$ cat src/rtl/pwm_duty_scheduler.sv
`timescale 1ns/1ps
`default_nettype none
// ============================================================================
// Module   : pwm_duty_scheduler
// Purpose  : Multi-channel duty-cycle scheduler in front of a PWM generator
//            bank. Takes duty commands over a valid/ready handshake and
//            applies them only at PWM period boundaries, so a generator
//            never sees its duty change mid-period. With the optional slew
//            limiter, each channel moves at most STEP per period.
// Options  : define PWM_SLEW_LIMIT_EN to enable per-channel slew limiting;
//            when undefined, a new target lands in full at the next commit
//            and STEP is ignored.
// Ports    :
//   clock        in   system clock
//   reset        in   asynchronous, active-low reset
//   cmd_valid    in   command present
//   cmd_ready    out  high in RUN while out of reset; accept = valid & ready
//   cmd_ch       in   target channel (values >= N_CH are accepted, dropped)
//   cmd_duty     in   requested duty (clamped to MAX_DUTY)
//   duty_out     out  committed duty, channel k in bits [8k+7:8k]
//   period_tick  out  one-cycle pulse while the period counter is PERIOD-1
//   busy         out  high while any committed duty differs from its target
// Revision : 1.0 - initial release
// ============================================================================
module pwm_duty_scheduler #(
  parameter int N_CH     = 4,
  parameter int PERIOD   = 2500,
  parameter int STEP     = 5,
  parameter int MAX_DUTY = 250
) (
  input  logic              clock,
  input  logic              reset,
  input  logic              cmd_valid,
  output logic              cmd_ready,
  input  logic [2:0]        cmd_ch,
  input  logic [7:0]        cmd_duty,
  output logic [8*N_CH-1:0] duty_out,
  output logic              period_tick,
  output logic              busy
);

  localparam int c_CNT_W = $clog2(PERIOD);
  localparam int c_IDX_W = $clog2(N_CH);

  localparam logic [c_CNT_W-1:0] c_CNT_LAST = c_CNT_W'(PERIOD - 1);
  localparam logic [c_CNT_W-1:0] c_CNT_PRE  = c_CNT_W'(PERIOD - 2);
  localparam logic [c_IDX_W-1:0] c_IDX_LAST = c_IDX_W'(N_CH - 1);
  localparam logic [7:0]         c_MAX8     = 8'(MAX_DUTY);
  localparam logic [3:0]         c_NCH4     = 4'(N_CH);

  localparam logic [1:0] c_ST_RUN    = 2'd0;
  localparam logic [1:0] c_ST_SCAN   = 2'd1;
  localparam logic [1:0] c_ST_COMMIT = 2'd2;

  // Elaboration-time guard on the parameter ranges the scheduler relies on.
  if (N_CH < 2 || N_CH > 8 || PERIOD <= N_CH + 2 || STEP < 1 || STEP > 250 ||
      MAX_DUTY < 0 || MAX_DUTY > 255) begin : g_bad_param
    $error("pwm_duty_scheduler: parameter out of range");
  end

  logic [c_CNT_W-1:0] r_cnt;
  logic               r_tick;
  logic [1:0]         r_state;
  logic [c_IDX_W-1:0] r_idx;
  logic               r_busy;
  logic [N_CH-1:0]    w_diff;
  logic               w_accept;
  logic               w_ch_ok;
  logic [7:0]         w_cmd_clamped;

  // --------------------------------------------------------------------------
  // Period counter. The tick register is loaded one count early so that it
  // is high exactly while the counter holds PERIOD-1.
  // --------------------------------------------------------------------------
  always_ff @(posedge clock or negedge reset) begin
    if (!reset) begin
      r_cnt  <= '0;
      r_tick <= 1'b0;
    end else begin
      r_cnt  <= (r_cnt == c_CNT_LAST) ? '0 : r_cnt + 1'b1;
      r_tick <= (r_cnt == c_CNT_PRE);
    end
  end

  // --------------------------------------------------------------------------
  // RUN -> SCAN (N_CH cycles, one channel each) -> COMMIT (1 cycle) -> RUN.
  // A command accepted on the tick cycle writes its target on the same edge
  // that enters SCAN, so the scan already sees it.
  // --------------------------------------------------------------------------
  always_ff @(posedge clock or negedge reset) begin
    if (!reset) begin
      r_state <= c_ST_RUN;
      r_idx   <= '0;
    end else begin
      case (r_state)
        c_ST_RUN: begin
          if (r_tick) begin
            r_state <= c_ST_SCAN;
            r_idx   <= '0;
          end
        end
        c_ST_SCAN: begin
          if (r_idx == c_IDX_LAST) begin
            r_state <= c_ST_COMMIT;
          end else begin
            r_idx <= r_idx + 1'b1;
          end
        end
        c_ST_COMMIT: begin
          r_state <= c_ST_RUN;
        end
        default: begin
          r_state <= c_ST_RUN;
        end
      endcase
    end
  end

  // Ready drops combinationally with reset so nothing is taken during reset.
  assign cmd_ready     = (r_state == c_ST_RUN) && reset;
  assign w_accept      = cmd_valid && cmd_ready;
  assign w_ch_ok       = ({1'b0, cmd_ch} < c_NCH4);
  assign w_cmd_clamped = (cmd_duty > c_MAX8) ? c_MAX8 : cmd_duty;

  // --------------------------------------------------------------------------
  // Per-channel target / working copy / committed duty.
  // --------------------------------------------------------------------------
  for (genvar k = 0; k < N_CH; k++) begin : g_ch
    logic [7:0] r_target;
    logic [7:0] r_cur;
    logic [7:0] r_duty;
    logic [7:0] w_cur_next;

`ifdef PWM_SLEW_LIMIT_EN
    // Slew step in 9 bits so cur+STEP and target+STEP cannot wrap. The
    // result always lies between cur and target, so it stays within
    // 0..MAX_DUTY.
    localparam logic [8:0] c_STEP9 = 9'(STEP);
    localparam logic [7:0] c_STEP8 = 8'(STEP);
    logic [8:0] w_up;
    logic [8:0] w_dn_floor;

    always_comb begin
      w_up       = {1'b0, r_cur} + c_STEP9;
      w_dn_floor = {1'b0, r_target} + c_STEP9;
      w_cur_next = r_cur;
      if (r_target > r_cur) begin
        w_cur_next = (w_up > {1'b0, r_target}) ? r_target : w_up[7:0];
      end else if (r_target < r_cur) begin
        // cur >= target + STEP guarantees cur >= STEP, so no underflow.
        w_cur_next = ({1'b0, r_cur} < w_dn_floor) ? r_target
                                                  : (r_cur - c_STEP8);
      end
    end
`else
    always_comb begin
      w_cur_next = r_target;
    end
`endif

    always_ff @(posedge clock or negedge reset) begin
      if (!reset) begin
        r_target <= 8'd0;
        r_cur    <= 8'd0;
        r_duty   <= 8'd0;
      end else begin
        if (w_accept && w_ch_ok && (cmd_ch == 3'(k))) begin
          r_target <= w_cmd_clamped;
        end
        if ((r_state == c_ST_SCAN) && (r_idx == c_IDX_W'(k))) begin
          r_cur <= w_cur_next;
        end
        // All channels load together, only in COMMIT.
        if (r_state == c_ST_COMMIT) begin
          r_duty <= r_cur;
        end
      end
    end

    assign duty_out[8*k +: 8] = r_duty;
    assign w_diff[k]          = (r_duty != r_target);
  end

  always_ff @(posedge clock or negedge reset) begin
    if (!reset) begin
      r_busy <= 1'b0;
    end else begin
      r_busy <= |w_diff;
    end
  end

  assign period_tick = r_tick;
  assign busy        = r_busy;

endmodule
`default_nettype wire

$ cat config.mk
export PLATFORM = ihp-sg13g2
export DESIGN_NAME = pwm_duty_scheduler
export DESIGN_NICKNAME = d
export VERILOG_FILES = /design/src/rtl/pwm_duty_scheduler.sv
export SDC_FILE = /design/constraint.sdc
export NUM_CORES = 1
export LEC_CHECK = 0
export BUFFER_PORTS_ARGS = -buffer_cell sg13g2_buf_2
export CAP_MARGIN = 20
export CORE_MARGIN = 30
export CORE_UTILIZATION = 48
export CTS_BUF_LIST = sg13g2_buf_16
export DETAILED_ROUTE_END_ITERATION = 6
export PLACE_DENSITY_LB_ADDON = 0.2
export SLEW_MARGIN = 20
export SYNTH_ARGS = -nofsm -noshare
export SYNTH_HDL_FRONTEND = slang
export SYNTH_SLANG_ARGS = --single-unit
$ cat constraint.sdc
create_clock -name clock -period 2.05 [get_ports clock]
set_clock_uncertainty 0.05 [all_clocks]
set_input_delay 0.5125 -clock clock [delete_from_list [all_inputs] [get_ports clock]]
set_output_delay 0.5125 -clock clock [all_outputs]
set_load 0.05 [all_outputs]
==> results of run 1 <==
[cell type report]
class	instances	area (µm²)	share of cell area [%]
clock buffer	49	2220	19.1
clock inverter	14	76.2	0.655
inverter	7	43.5	0.374
multi-input combinational	214	3050	26.2
sequential	114	5580	48.0
timing repair buffer	79	668	5.73
[where the power goes]
part           switching (mW)  internal, mW
logic                   0.107         0.121
clock network            1.11          3.47
registers              0.0937          3.19
total                    1.31          6.78
[worst min-delay path by stage]
stage | to | slack [ns] | depth (start not counted)
4_1_cts | r_cnt[10] | 0.24 | 1
3_5_place_dp | r_cnt[10] | 0.24 | 1
3_3_place_gp | r_cnt[10] | 0.23 | 1
6_report | r_cnt[10] | 0.24 | 1
2_1_floorplan | r_cnt[10] | 0.22 | 1
5_1_grt | r_cnt[10] | 0.25 | 1
[worst max-delay path, cell delays in order]
cell	delay (ns)
buf_2	0.10
and3_1	0.14
buf_2	0.15
[flip-flops by register name, summed over array words and instances (netlist names)]
| register | cells |
|---|---|
| period_tick | 1 |
| g_ch.r_cur | 32 |
| r_state | 2 |
| busy | 1 |
| g_ch.r_target | 32 |
| r_idx | 2 |
| r_cnt | 12 |
| g_ch.r_duty | 32 |
[cell usage after synthesis, types with 2 or more instances]
| master | number |
|---|---|
| nor4_2 | 3 |
| nand4_1 | 13 |
| nand3_1 | 4 |
| buf_2 | 8 |
| xor2_1 | 3 |
| and3_1 | 3 |
| nor3_1 | 3 |
| nor2_2 | 2 |
| and2_1 | 2 |
| nor4_1 | 2 |
| nor3_2 | 2 |
| xnor2_1 | 39 |
| a21oi_1 | 3 |
| nor2_1 | 8 |
| dfrbpq_1 | 114 |
| mux2_1 | 88 |
| nand2_1 | 16 |
| o21ai_1 | 11 |
| nand2b_1 | 3 |
| inv_1 | 6 |
[per-layer routing]
layer / vias to the layer above / global-route usage [%] / part of all wire (%)
Metal1: 1572 / - / -
Metal2: 1399 / 13.4 / 53
Metal3: 26 / 9.29 / 46
Metal4: 0 / 0.148 / 1.2
Metal5: - / 0 / 0
[per-stage QoR]
step / area (µm²) / power [mW] / utilization (%)
2_1_floorplan: 8780 / 3.41 / -
3_3_place_gp: 9340 / 3.52 / 52.4
3_5_place_dp: 9340 / 3.52 / 52.4
4_1_cts: 11600 / 8.11 / 65.2
5_1_grt: 11600 / 8.26 / 65.2
6_report: 11600 / 8.09 / 65.2
[kinds of logic (layout without fill, tap and decap cells)]
| family | count (synthesis) | in the layout | share of synthesized area [%] |
|---|---|---|---|
| buf+inv | 17 | 149 | 1.67 |
| compound gates | 15 | 15 | 1.61 |
| simple gates | 69 | 69 | 7.98 |
| xor+xnor | 42 | 42 | 6.94 |
| flops | 114 | 114 | 63.6 |
| mux | 88 | 88 | 18.2 |
==> flow_results.xml, run 1 <==
<?xml version="1.0" encoding="UTF-8"?>
<metrics>
  <group name="die">
    <metric name="rows" unit="">35</metric>
    <metric name="total_die_area" unit="µm²">38100</metric>
    <metric name="nWellTaps" unit="">0</metric>
    <metric name="top_level_ports" unit="">49</metric>
    <metric name="die-width" unit="µm">195</metric>
    <metric name="floorplan.initialDensity" unit="%">49.2</metric>
    <metric name="core_region_area" unit="µm²">17800</metric>
    <metric name="die-height" unit="µm">195</metric>
  </group>
  <group name="clocking">
    <metric name="clock-sinks" unit="">114</metric>
    <metric name="cts_tree" unit="">done</metric>
    <metric name="postCtsHoldBufs" unit="">0</metric>
    <metric name="path_clk_slew" unit="ns">0.02</metric>
    <metric name="max-clock-path-buffers" unit="">3</metric>
    <metric name="post_cts_repair_setup_buffers" unit="">0</metric>
    <metric name="clock_latency" unit="ns">0.29</metric>
    <metric name="cts-root-buf" unit="">buf_16</metric>
    <metric name="post_cts_resize_count" unit="">0</metric>
    <metric name="cts_inserted_buffers" unit="">49</metric>
    <metric name="ctsHtreeMaxLevel" unit="">5</metric>
  </group>
  <group name="power">
    <metric name="cellPowerDensity" unit="nW/µm²">695</metric>
    <metric name="leakagePower" unit="nW">504</metric>
    <metric name="ir_drop" unit="mV">5.15</metric>
  </group>
  <group name="sta">
    <metric name="tightestPinTransition" unit="ns">0.346</metric>
    <metric name="layout_worst_path_cycle_share" unit="%">71.6</metric>
    <metric name="setup_viol" unit="">0</metric>
    <metric name="timing.slew.headroom" unit="%">86.2</metric>
    <metric name="fanout_violations" unit="">1</metric>
    <metric name="maxSlewViolCount" unit="">0</metric>
    <metric name="whs" unit="ns">0.242</metric>
    <metric name="fin_tns_setup" unit="ns">0</metric>
    <metric name="crit_path_setup_slack_layout" unit="ns">0.582</metric>
    <metric name="final_hold_viol_count" unit="">0</metric>
    <metric name="clock.fmax" unit="MHz">681</metric>
    <metric name="rsz0062_at_grt" unit="">no</metric>
    <metric name="period_needed" unit="ns">1.47</metric>
  </group>
  <group name="global_routing">
    <metric name="global_route_wire_length_before_repair" unit="µm">24000</metric>
    <metric name="grt_pass1_vias" unit="">3281</metric>
    <metric name="grt_remaining_overflow" unit="">0</metric>
    <metric name="pin_count_of_the_biggest_net_entering_global_routing" unit="">17</metric>
    <metric name="antenna_found_initial" unit="">0</metric>
    <metric name="globalRouteTotalUtil" unit="%">5.60</metric>
  </group>
  <group name="drt">
    <metric name="antenna_violating_nets_post_route" unit="">0</metric>
    <metric name="vias_per_cell" unit="">6.28</metric>
    <metric name="metal2_length" unit="µm">8270</metric>
    <metric name="dr_total_vias" unit="">2997</metric>
    <metric name="wl_metal4" unit="µm">181</metric>
    <metric name="initial_drt_pass_iterations" unit="">4</metric>
    <metric name="detailed_routed_wire_length_on_metal3" unit="µm">7220</metric>
    <metric name="post-route-drc-count" unit="">0</metric>
    <metric name="route.detailed.wl_per_inst" unit="µm">32.9</metric>
    <metric name="wirelength" unit="µm">15700</metric>
    <metric name="initialDrtViolationCount" unit="">111</metric>
  </group>
  <group name="placed_design">
    <metric name="placed_cells_incl_taps" unit="">414</metric>
    <metric name="detailedPlacementHpwl" unit="µm">11100</metric>
    <metric name="gp_congestion" unit="">0.507</metric>
    <metric name="portBuffers" unit="">48</metric>
    <metric name="preCtsSetupSlack" unit="ns">0.454</metric>
  </group>
  <group name="critical_path">
    <metric name="worstReg2RegStart" unit="">r_state[1]</metric>
    <metric name="worst_setup_path_start_kind" unit="">input pin</metric>
    <metric name="setup.worst_path.end_class" unit="">primary output</metric>
    <metric name="worstSetupStartpoint" unit="">reset</metric>
    <metric name="timing.reg2reg.setup_slack" unit="ns">0.71</metric>
    <metric name="path_max_fanout" unit="">7</metric>
    <metric name="critical_path_class" unit="">input pin to primary output</metric>
    <metric name="cp.arrival" unit="ns">0.91</metric>
    <metric name="critical_path.endpoint" unit="">cmd_ready</metric>
    <metric name="worst_ep_required_time" unit="ns">1.49</metric>
    <metric name="r2r.worst_path.cells" unit="">5</metric>
    <metric name="reg2reg_to" unit="">g_ch[1].r_duty[4]</metric>
  </group>
  <group name="final_layout">
    <metric name="antennaDiodeCount" unit="">0</metric>
    <metric name="syn_to_final_growth" unit="%">32.6</metric>
    <metric name="final_common_cell" unit="">dfrbpq_1</metric>
    <metric name="fillerInstances" unit="">770</metric>
    <metric name="ratio_of_cells_with_drive_above_1_in_the_final_layout" unit="%">23.7</metric>
    <metric name="finish.net_count" unit="">479</metric>
    <metric name="layout_common_cells" unit="">dfrbpq_1, mux2_1, buf_2, buf_16, xnor2_1</metric>
    <metric name="final_cells" unit="">477</metric>
  </group>
  <group name="synthesis">
    <metric name="synthCells" unit="">345</metric>
    <metric name="synth-main-ff-cell" unit="">dfrbpq_1</metric>
    <metric name="syn-num-nets" unit="">359</metric>
    <metric name="synth.largest_area_cell" unit="">dfrbpq_1</metric>
    <metric name="synthDistinctLibCells" unit="">32</metric>
    <metric name="synth_top_cells_by_area" unit="">dfrbpq_1, mux2_1, xnor2_1</metric>
    <metric name="ys_seq_area_share" unit="%">63.6</metric>
    <metric name="post-synth-top-area-fraction" unit="%">63.6</metric>
    <metric name="synthesis.yosys.warnings" unit="">1</metric>
    <metric name="syn_area_per_cell" unit="µm²">25.4</metric>
    <metric name="synth.ff_latch_count" unit="">114</metric>
    <metric name="post_synth_instance_area" unit="µm²">8780</metric>
  </group>
  <group name="hold_path">
    <metric name="worst_hold_path_type" unit="">register to register</metric>
    <metric name="holdCritStartpoint" unit="">r_cnt[10]</metric>
  </group>
  <group name="run">
    <metric name="count_of_maximum_capacitance_violations" unit="">0</metric>
  </group>
  <group name="outcome">
    <metric name="status" unit="">complete, but fails checks</metric>
    <metric name="failing_checks" unit="">fanout limit</metric>
  </group>
</metrics>
(Power assumes the default switching activity.)
==> run 2: changes to the inputs <==
==> constraint.sdc (replaced) <==
create_clock -name clock -period 1.39 [get_ports clock]
set_clock_uncertainty 0.05 [all_clocks]
set_input_delay 0.3475 -clock clock [delete_from_list [all_inputs] [get_ports clock]]
set_output_delay 0.3475 -clock clock [all_outputs]
set_load 0.05 [all_outputs]
==> run 2 against run 1 <==
Against the previous run:
- the run still ends with fanout limit unresolved
- wire length grew 0.59%
- total power increased by 47%
- cell count increased by 2.1%
- sequential share of layout area shrank 0.44 points
- worst hold slack worse by 0.0039 ns
==> flow_results.xml, run 2 (synthesis gave the netlist of run 1 again) <==
<?xml version="1.0" encoding="UTF-8"?>
<metrics>
  <group name="sta">
    <metric name="maxSlewViolCount" unit="">0</metric>
    <metric name="final_hold_viol_count" unit="">0</metric>
    <metric name="period_needed" unit="ns">1.31</metric>
    <metric name="clock.fmax" unit="MHz">766</metric>
    <metric name="crit_path_setup_slack_layout" unit="ns">0.0837</metric>
    <metric name="whs" unit="ns">0.238</metric>
    <metric name="fin_tns_setup" unit="ns">0</metric>
    <metric name="fanout_violations" unit="">1</metric>
    <metric name="layout_worst_path_cycle_share" unit="%">94.0</metric>
    <metric name="tightestPinTransition" unit="ns">0.291</metric>
    <metric name="rsz0062_at_grt" unit="">no</metric>
    <metric name="timing.slew.headroom" unit="%">88.4</metric>
    <metric name="setup_viol" unit="">0</metric>
  </group>
  <group name="clocking">
    <metric name="ctsHtreeMaxLevel" unit="">5</metric>
    <metric name="post_cts_resize_count" unit="">0</metric>
    <metric name="clock_latency" unit="ns">0.28</metric>
    <metric name="path_clk_slew" unit="ns">0.02</metric>
    <metric name="post_cts_repair_setup_buffers" unit="">0</metric>
    <metric name="postCtsHoldBufs" unit="">0</metric>
    <metric name="cts_tree" unit="">done</metric>
    <metric name="clock-sinks" unit="">114</metric>
    <metric name="cts-root-buf" unit="">buf_16</metric>
    <metric name="cts_inserted_buffers" unit="">49</metric>
    <metric name="max-clock-path-buffers" unit="">3</metric>
  </group>
  <group name="die">
    <metric name="nWellTaps" unit="">0</metric>
    <metric name="die-width" unit="µm">195</metric>
    <metric name="die-height" unit="µm">195</metric>
    <metric name="floorplan.initialDensity" unit="%">49.2</metric>
    <metric name="total_die_area" unit="µm²">38100</metric>
    <metric name="top_level_ports" unit="">49</metric>
    <metric name="rows" unit="">35</metric>
    <metric name="core_region_area" unit="µm²">17800</metric>
  </group>
  <group name="hold_path">
    <metric name="worst_hold_path_type" unit="">register to register</metric>
  </group>
  <group name="global_routing">
    <metric name="pin_count_of_the_biggest_net_entering_global_routing" unit="">17</metric>
    <metric name="grt_remaining_overflow" unit="">0</metric>
    <metric name="global_route_wire_length_before_repair" unit="µm">24200</metric>
    <metric name="antenna_found_initial" unit="">0</metric>
    <metric name="globalRouteTotalUtil" unit="%">5.65</metric>
    <metric name="grt_pass1_vias" unit="">3346</metric>
  </group>
  <group name="run">
    <metric name="count_of_maximum_capacitance_violations" unit="">0</metric>
  </group>
  <group name="final_layout">
    <metric name="layout_common_cells" unit="">dfrbpq_1, mux2_1, buf_2, buf_16, xnor2_1</metric>
    <metric name="syn_to_final_growth" unit="%">33.9</metric>
    <metric name="final_common_cell" unit="">dfrbpq_1</metric>
    <metric name="finish.net_count" unit="">489</metric>
    <metric name="finalCoreUtilization" unit="%">65.9</metric>
    <metric name="antennaDiodeCount" unit="">0</metric>
    <metric name="reg_top3" unit="">g_ch.r_cur x32, g_ch.r_duty x32, g_ch.r_target x32</metric>
    <metric name="final_cells" unit="">487</metric>
    <metric name="ratio_of_cells_with_drive_above_1_in_the_final_layout" unit="%">25.5</metric>
    <metric name="fin_area" unit="µm²">11800</metric>
  </group>
  <group name="placed_design">
    <metric name="detailedPlacementHpwl" unit="µm">11100</metric>
    <metric name="placed_cells_incl_taps" unit="">424</metric>
    <metric name="gp_congestion" unit="">0.507</metric>
    <metric name="preCtsSetupSlack" unit="ns">0.0743</metric>
    <metric name="place_area" unit="µm²">9450</metric>
    <metric name="portBuffers" unit="">48</metric>
  </group>
  <group name="power">
    <metric name="ir_drop" unit="mV">39.3</metric>
    <metric name="leakagePower" unit="nW">496</metric>
    <metric name="totalPowerFinal" unit="mW">11.9</metric>
    <metric name="cellPowerDensity" unit="nW/µm²">1010</metric>
  </group>
  <group name="drt">
    <metric name="wirelength" unit="µm">15800</metric>
    <metric name="antenna_violating_nets_post_route" unit="">0</metric>
    <metric name="initial_drt_pass_iterations" unit="">4</metric>
    <metric name="dr_total_vias" unit="">3001</metric>
    <metric name="vias_per_cell" unit="">6.16</metric>
    <metric name="post-route-drc-count" unit="">0</metric>
    <metric name="route.detailed.wl_per_inst" unit="µm">32.4</metric>
    <metric name="initialDrtViolationCount" unit="">138</metric>
  </group>
  <group name="critical_path">
    <metric name="worst_ep_required_time" unit="ns">0.99</metric>
    <metric name="worst_setup_path_start_kind" unit="">register</metric>
    <metric name="setup.worst_path.end_class" unit="">primary output</metric>
    <metric name="critical_path_class" unit="">register to primary output</metric>
    <metric name="path_max_fanout" unit="">6</metric>
    <metric name="cp.arrival" unit="ns">0.91</metric>
  </group>
  <group name="outcome">
    <metric name="failing_checks" unit="">fanout limit</metric>
    <metric name="status" unit="">complete, but fails checks</metric>
  </group>
</metrics>
[run 2: per-layer routing]
metal	GRT usage (%)	routed length, µm	up-vias
Metal2	13.7	8330	1378
Metal3	9.25	7230	36
Metal4	0.114	214	0
Metal1	-	-	1587
Metal5	0	0	-
[run 2: final cells by class]
class	instances	area, µm²
fillers	771	6090
multi-input cells	214	3050
inverters	7	43.5
clock inverters	14	76.2
flip-flops and latches	114	5580
clock buffers	49	2220
repair buffers	89	777
[run 2: final timing paths]
check,start,to,slack (ns),cells after the start
worst max-delay path,r_state[1],cmd_ready,0.08,3
worst min-delay path,r_cnt[10],r_cnt[10],0.24,1
worst max register to register,r_state[0],g_ch[3].r_cur[7],0.21,4
worst min register to register,r_cnt[10],r_cnt[10],0.24,1
max in group asynchronous,reset,g_ch[3].r_duty[5],0.38,4
min in group asynchronous,reset,g_ch[3].r_target[2],0.39,2
[run 2: critical path, stage by stage, from the launching register on]
cell and delay (ns):
dfrbpq_1 0.23, inv_1 0.10, and3_1 0.15, buf_2 0.15
[run 2: report_power, final]
group          switching, mW  internal (mW)
clock                   1.62           5.12
combinational          0.161          0.182
sequential             0.134           4.70
==> run 3: changes to the inputs <==
==> constraint.sdc (replaced) <==
create_clock -name clock -period 1.39 [get_ports clock]
set_clock_uncertainty 0.05 [all_clocks]
set_input_delay 0.0695 -clock clock [delete_from_list [all_inputs] [get_ports clock]]
set_output_delay 0.0695 -clock clock [all_outputs]
set_load 0.05 [all_outputs]
==> run 3 against run 2 <==
Against the previous run:
- the flow still finishes with violations (fanout limit)
- fmax rose by 13%
- clock power is essentially flat
- die area stayed put
- critical path depth grew 1
- total power is essentially flat
- design area is 0.35% higher
- setup slack better by 0.15 ns
- sequential power hardly changed
- via count down 0.50%
- global-route usage is essentially flat
- first-iteration DRC count shrank 18%
==> flow_results.xml, run 3 (synthesis gave the netlist of run 1 again) <==
<?xml version="1.0" encoding="UTF-8"?>
<metrics>
  <group name="outcome">
    <metric name="status" unit="">complete, but fails checks</metric>
    <metric name="failing_checks" unit="">fanout limit</metric>
  </group>
  <group name="die">
    <metric name="rows" unit="">35</metric>
    <metric name="total_die_area" unit="µm²">38100</metric>
    <metric name="die-width" unit="µm">195</metric>
    <metric name="floorplan.initialDensity" unit="%">49.2</metric>
    <metric name="core_region_area" unit="µm²">17800</metric>
    <metric name="top_level_ports" unit="">49</metric>
    <metric name="nWellTaps" unit="">0</metric>
    <metric name="die-height" unit="µm">195</metric>
  </group>
  <group name="placed_design">
    <metric name="detailedPlacementHpwl" unit="µm">11200</metric>
    <metric name="gp_congestion" unit="">0.505</metric>
    <metric name="portBuffers" unit="">48</metric>
    <metric name="place_area" unit="µm²">9410</metric>
    <metric name="placed_cells_incl_taps" unit="">420</metric>
  </group>
  <group name="final_layout">
    <metric name="combined_area_of_the_multi_input_logic_cells" unit="µm²">3050</metric>
    <metric name="final_cells" unit="">488</metric>
    <metric name="final_common_cell" unit="">dfrbpq_1</metric>
    <metric name="ratio_of_cells_with_drive_above_1_in_the_final_layout" unit="%">23.8</metric>
    <metric name="finish.net_count" unit="">490</metric>
    <metric name="seq_area" unit="µm²">5580</metric>
    <metric name="layout_common_cells" unit="">dfrbpq_1, mux2_1, buf_2, buf_16, xnor2_1</metric>
    <metric name="syn_to_final_growth" unit="%">34.3</metric>
    <metric name="fin_area" unit="µm²">11800</metric>
    <metric name="finalCoreUtilization" unit="%">66.1</metric>
    <metric name="reg_top3" unit="">g_ch.r_cur x32, g_ch.r_duty x32, g_ch.r_target x32</metric>
    <metric name="fillerInstances" unit="">776</metric>
    <metric name="antennaDiodeCount" unit="">0</metric>
  </group>
  <group name="power">
    <metric name="cellPowerDensity" unit="nW/µm²">1010</metric>
    <metric name="ir_drop" unit="mV">10.1</metric>
    <metric name="leakagePower" unit="nW">495</metric>
  </group>
  <group name="sta">
    <metric name="period_needed" unit="ns">1.16</metric>
    <metric name="final_hold_viol_count" unit="">0</metric>
    <metric name="maxSlewViolCount" unit="">0</metric>
    <metric name="fin_tns_setup" unit="ns">0</metric>
    <metric name="tightestPinTransition" unit="ns">0.349</metric>
    <metric name="fanout_violations" unit="">1</metric>
    <metric name="clock.fmax" unit="MHz">863</metric>
    <metric name="layout_worst_path_cycle_share" unit="%">83.4</metric>
    <metric name="rsz0062_at_grt" unit="">no</metric>
    <metric name="timing.slew.headroom" unit="%">86.1</metric>
    <metric name="setup_viol" unit="">0</metric>
  </group>
  <group name="global_routing">
    <metric name="antenna_found_initial" unit="">0</metric>
    <metric name="global_route_wire_length_before_repair" unit="µm">24500</metric>
    <metric name="grt_remaining_overflow" unit="">0</metric>
    <metric name="pin_count_of_the_biggest_net_entering_global_routing" unit="">17</metric>
    <metric name="grt_pass1_vias" unit="">3354</metric>
    <metric name="globalRouteTotalUtil" unit="%">5.69</metric>
  </group>
  <group name="clocking">
    <metric name="post_cts_repair_setup_buffers" unit="">0</metric>
    <metric name="max-clock-path-buffers" unit="">3</metric>
    <metric name="cts-root-buf" unit="">buf_16</metric>
    <metric name="cts_tree" unit="">done</metric>
    <metric name="clock_latency" unit="ns">0.28</metric>
    <metric name="post_cts_resize_count" unit="">0</metric>
    <metric name="postCtsHoldBufs" unit="">5</metric>
    <metric name="cts_inserted_buffers" unit="">49</metric>
    <metric name="path_clk_slew" unit="ns">0.02</metric>
    <metric name="clock-sinks" unit="">114</metric>
    <metric name="ctsHtreeMaxLevel" unit="">5</metric>
  </group>
  <group name="hold_path">
    <metric name="worst_hold_path_type" unit="">input pin to register</metric>
  </group>
  <group name="run">
    <metric name="count_of_maximum_capacitance_violations" unit="">0</metric>
  </group>
  <group name="drt">
    <metric name="dr_total_vias" unit="">2986</metric>
    <metric name="post-route-drc-count" unit="">0</metric>
    <metric name="antenna_violating_nets_post_route" unit="">0</metric>
    <metric name="wirelength" unit="µm">15900</metric>
    <metric name="initial_drt_pass_iterations" unit="">4</metric>
    <metric name="vias_per_cell" unit="">6.12</metric>
    <metric name="initialDrtViolationCount" unit="">113</metric>
    <metric name="route.detailed.wl_per_inst" unit="µm">32.5</metric>
  </group>
  <group name="critical_path">
    <metric name="worst_setup_path_start_kind" unit="">register</metric>
    <metric name="cell_by_cell_listing_of_the_critical_path" unit="">nor3_2 -&gt; nand4_1 -&gt; buf_1 -&gt; mux2_1</metric>
    <metric name="cp.arrival" unit="ns">1.27</metric>
    <metric name="worst_path_largest_cell_delay" unit="ns">0.23</metric>
    <metric name="path_max_fanout" unit="">6</metric>
    <metric name="critical_path_class" unit="">register to register</metric>
    <metric name="setup.worst_path.end_class" unit="">register</metric>
    <metric name="slowest_stage" unit="">dfrbpq_1</metric>
    <metric name="worst_ep_required_time" unit="ns">1.50</metric>
  </group>
</metrics>
-- run 3: path summary, 6_finish.rpt --
kind | slack, ns | depth (start not counted) | from | endpoint
max in group asynchronous | 0.58 | 4 | reset | g_ch[0].r_cur[6]
min in group asynchronous | 0.11 | 2 | reset | r_cnt[8]
hold reg to reg | 0.24 | 1 | r_cnt[10] | r_cnt[10]
setup reg to reg | 0.23 | 4 | r_state[0] | g_ch[0].r_target[7]
hold / removal | 0.01 | 3 | cmd_duty[0] | g_ch[2].r_target[0]
setup / recovery | 0.23 | 4 | r_state[0] | g_ch[0].r_target[7]
-- run 3: through the flow --
stage               hold slack (ns)  setup WS, ns  total power, mW
floorplan                     0.117         0.354             5.03
global placement              0.232         0.245             5.18
detailed placement            0.243         0.230             5.19
CTS                        0.000899         0.196             12.0
global route                0.00685         0.129             12.2
finish                       0.0133         0.231             11.9
-- run 3: power by group --
group,internal (mW),switching [mW]
sequential,4.70,0.123
combinational,0.188,0.164
clock,5.12,1.61
-- run 3: worst max-delay path, delay by kind of cell (launching register included) --
family        cells  cell delay (ns)
simple gates      2             0.40
flops             1             0.23
mux               1             0.17
buf+inv           1             0.19
-- run 3: area by class of cell --
class | instances | area share [%]
inverter | 7 | 0.369
timing repair buffer | 90 | 6.94
clock inverter | 14 | 0.646
multi-input combinational | 214 | 25.8
clock buffer | 49 | 18.8
sequential | 114 | 47.4
-- run 3: per-layer routing --
metal   up-vias  routed length, µm  global-route usage, %  part of all wire, %
Metal3       35               7250                   9.20                   46
Metal1     1592                  -                      -                    -
Metal2     1359               8370                   14.1                   53
Metal4        0                233                      0                  1.5
Metal5        -                  0                      0                    0
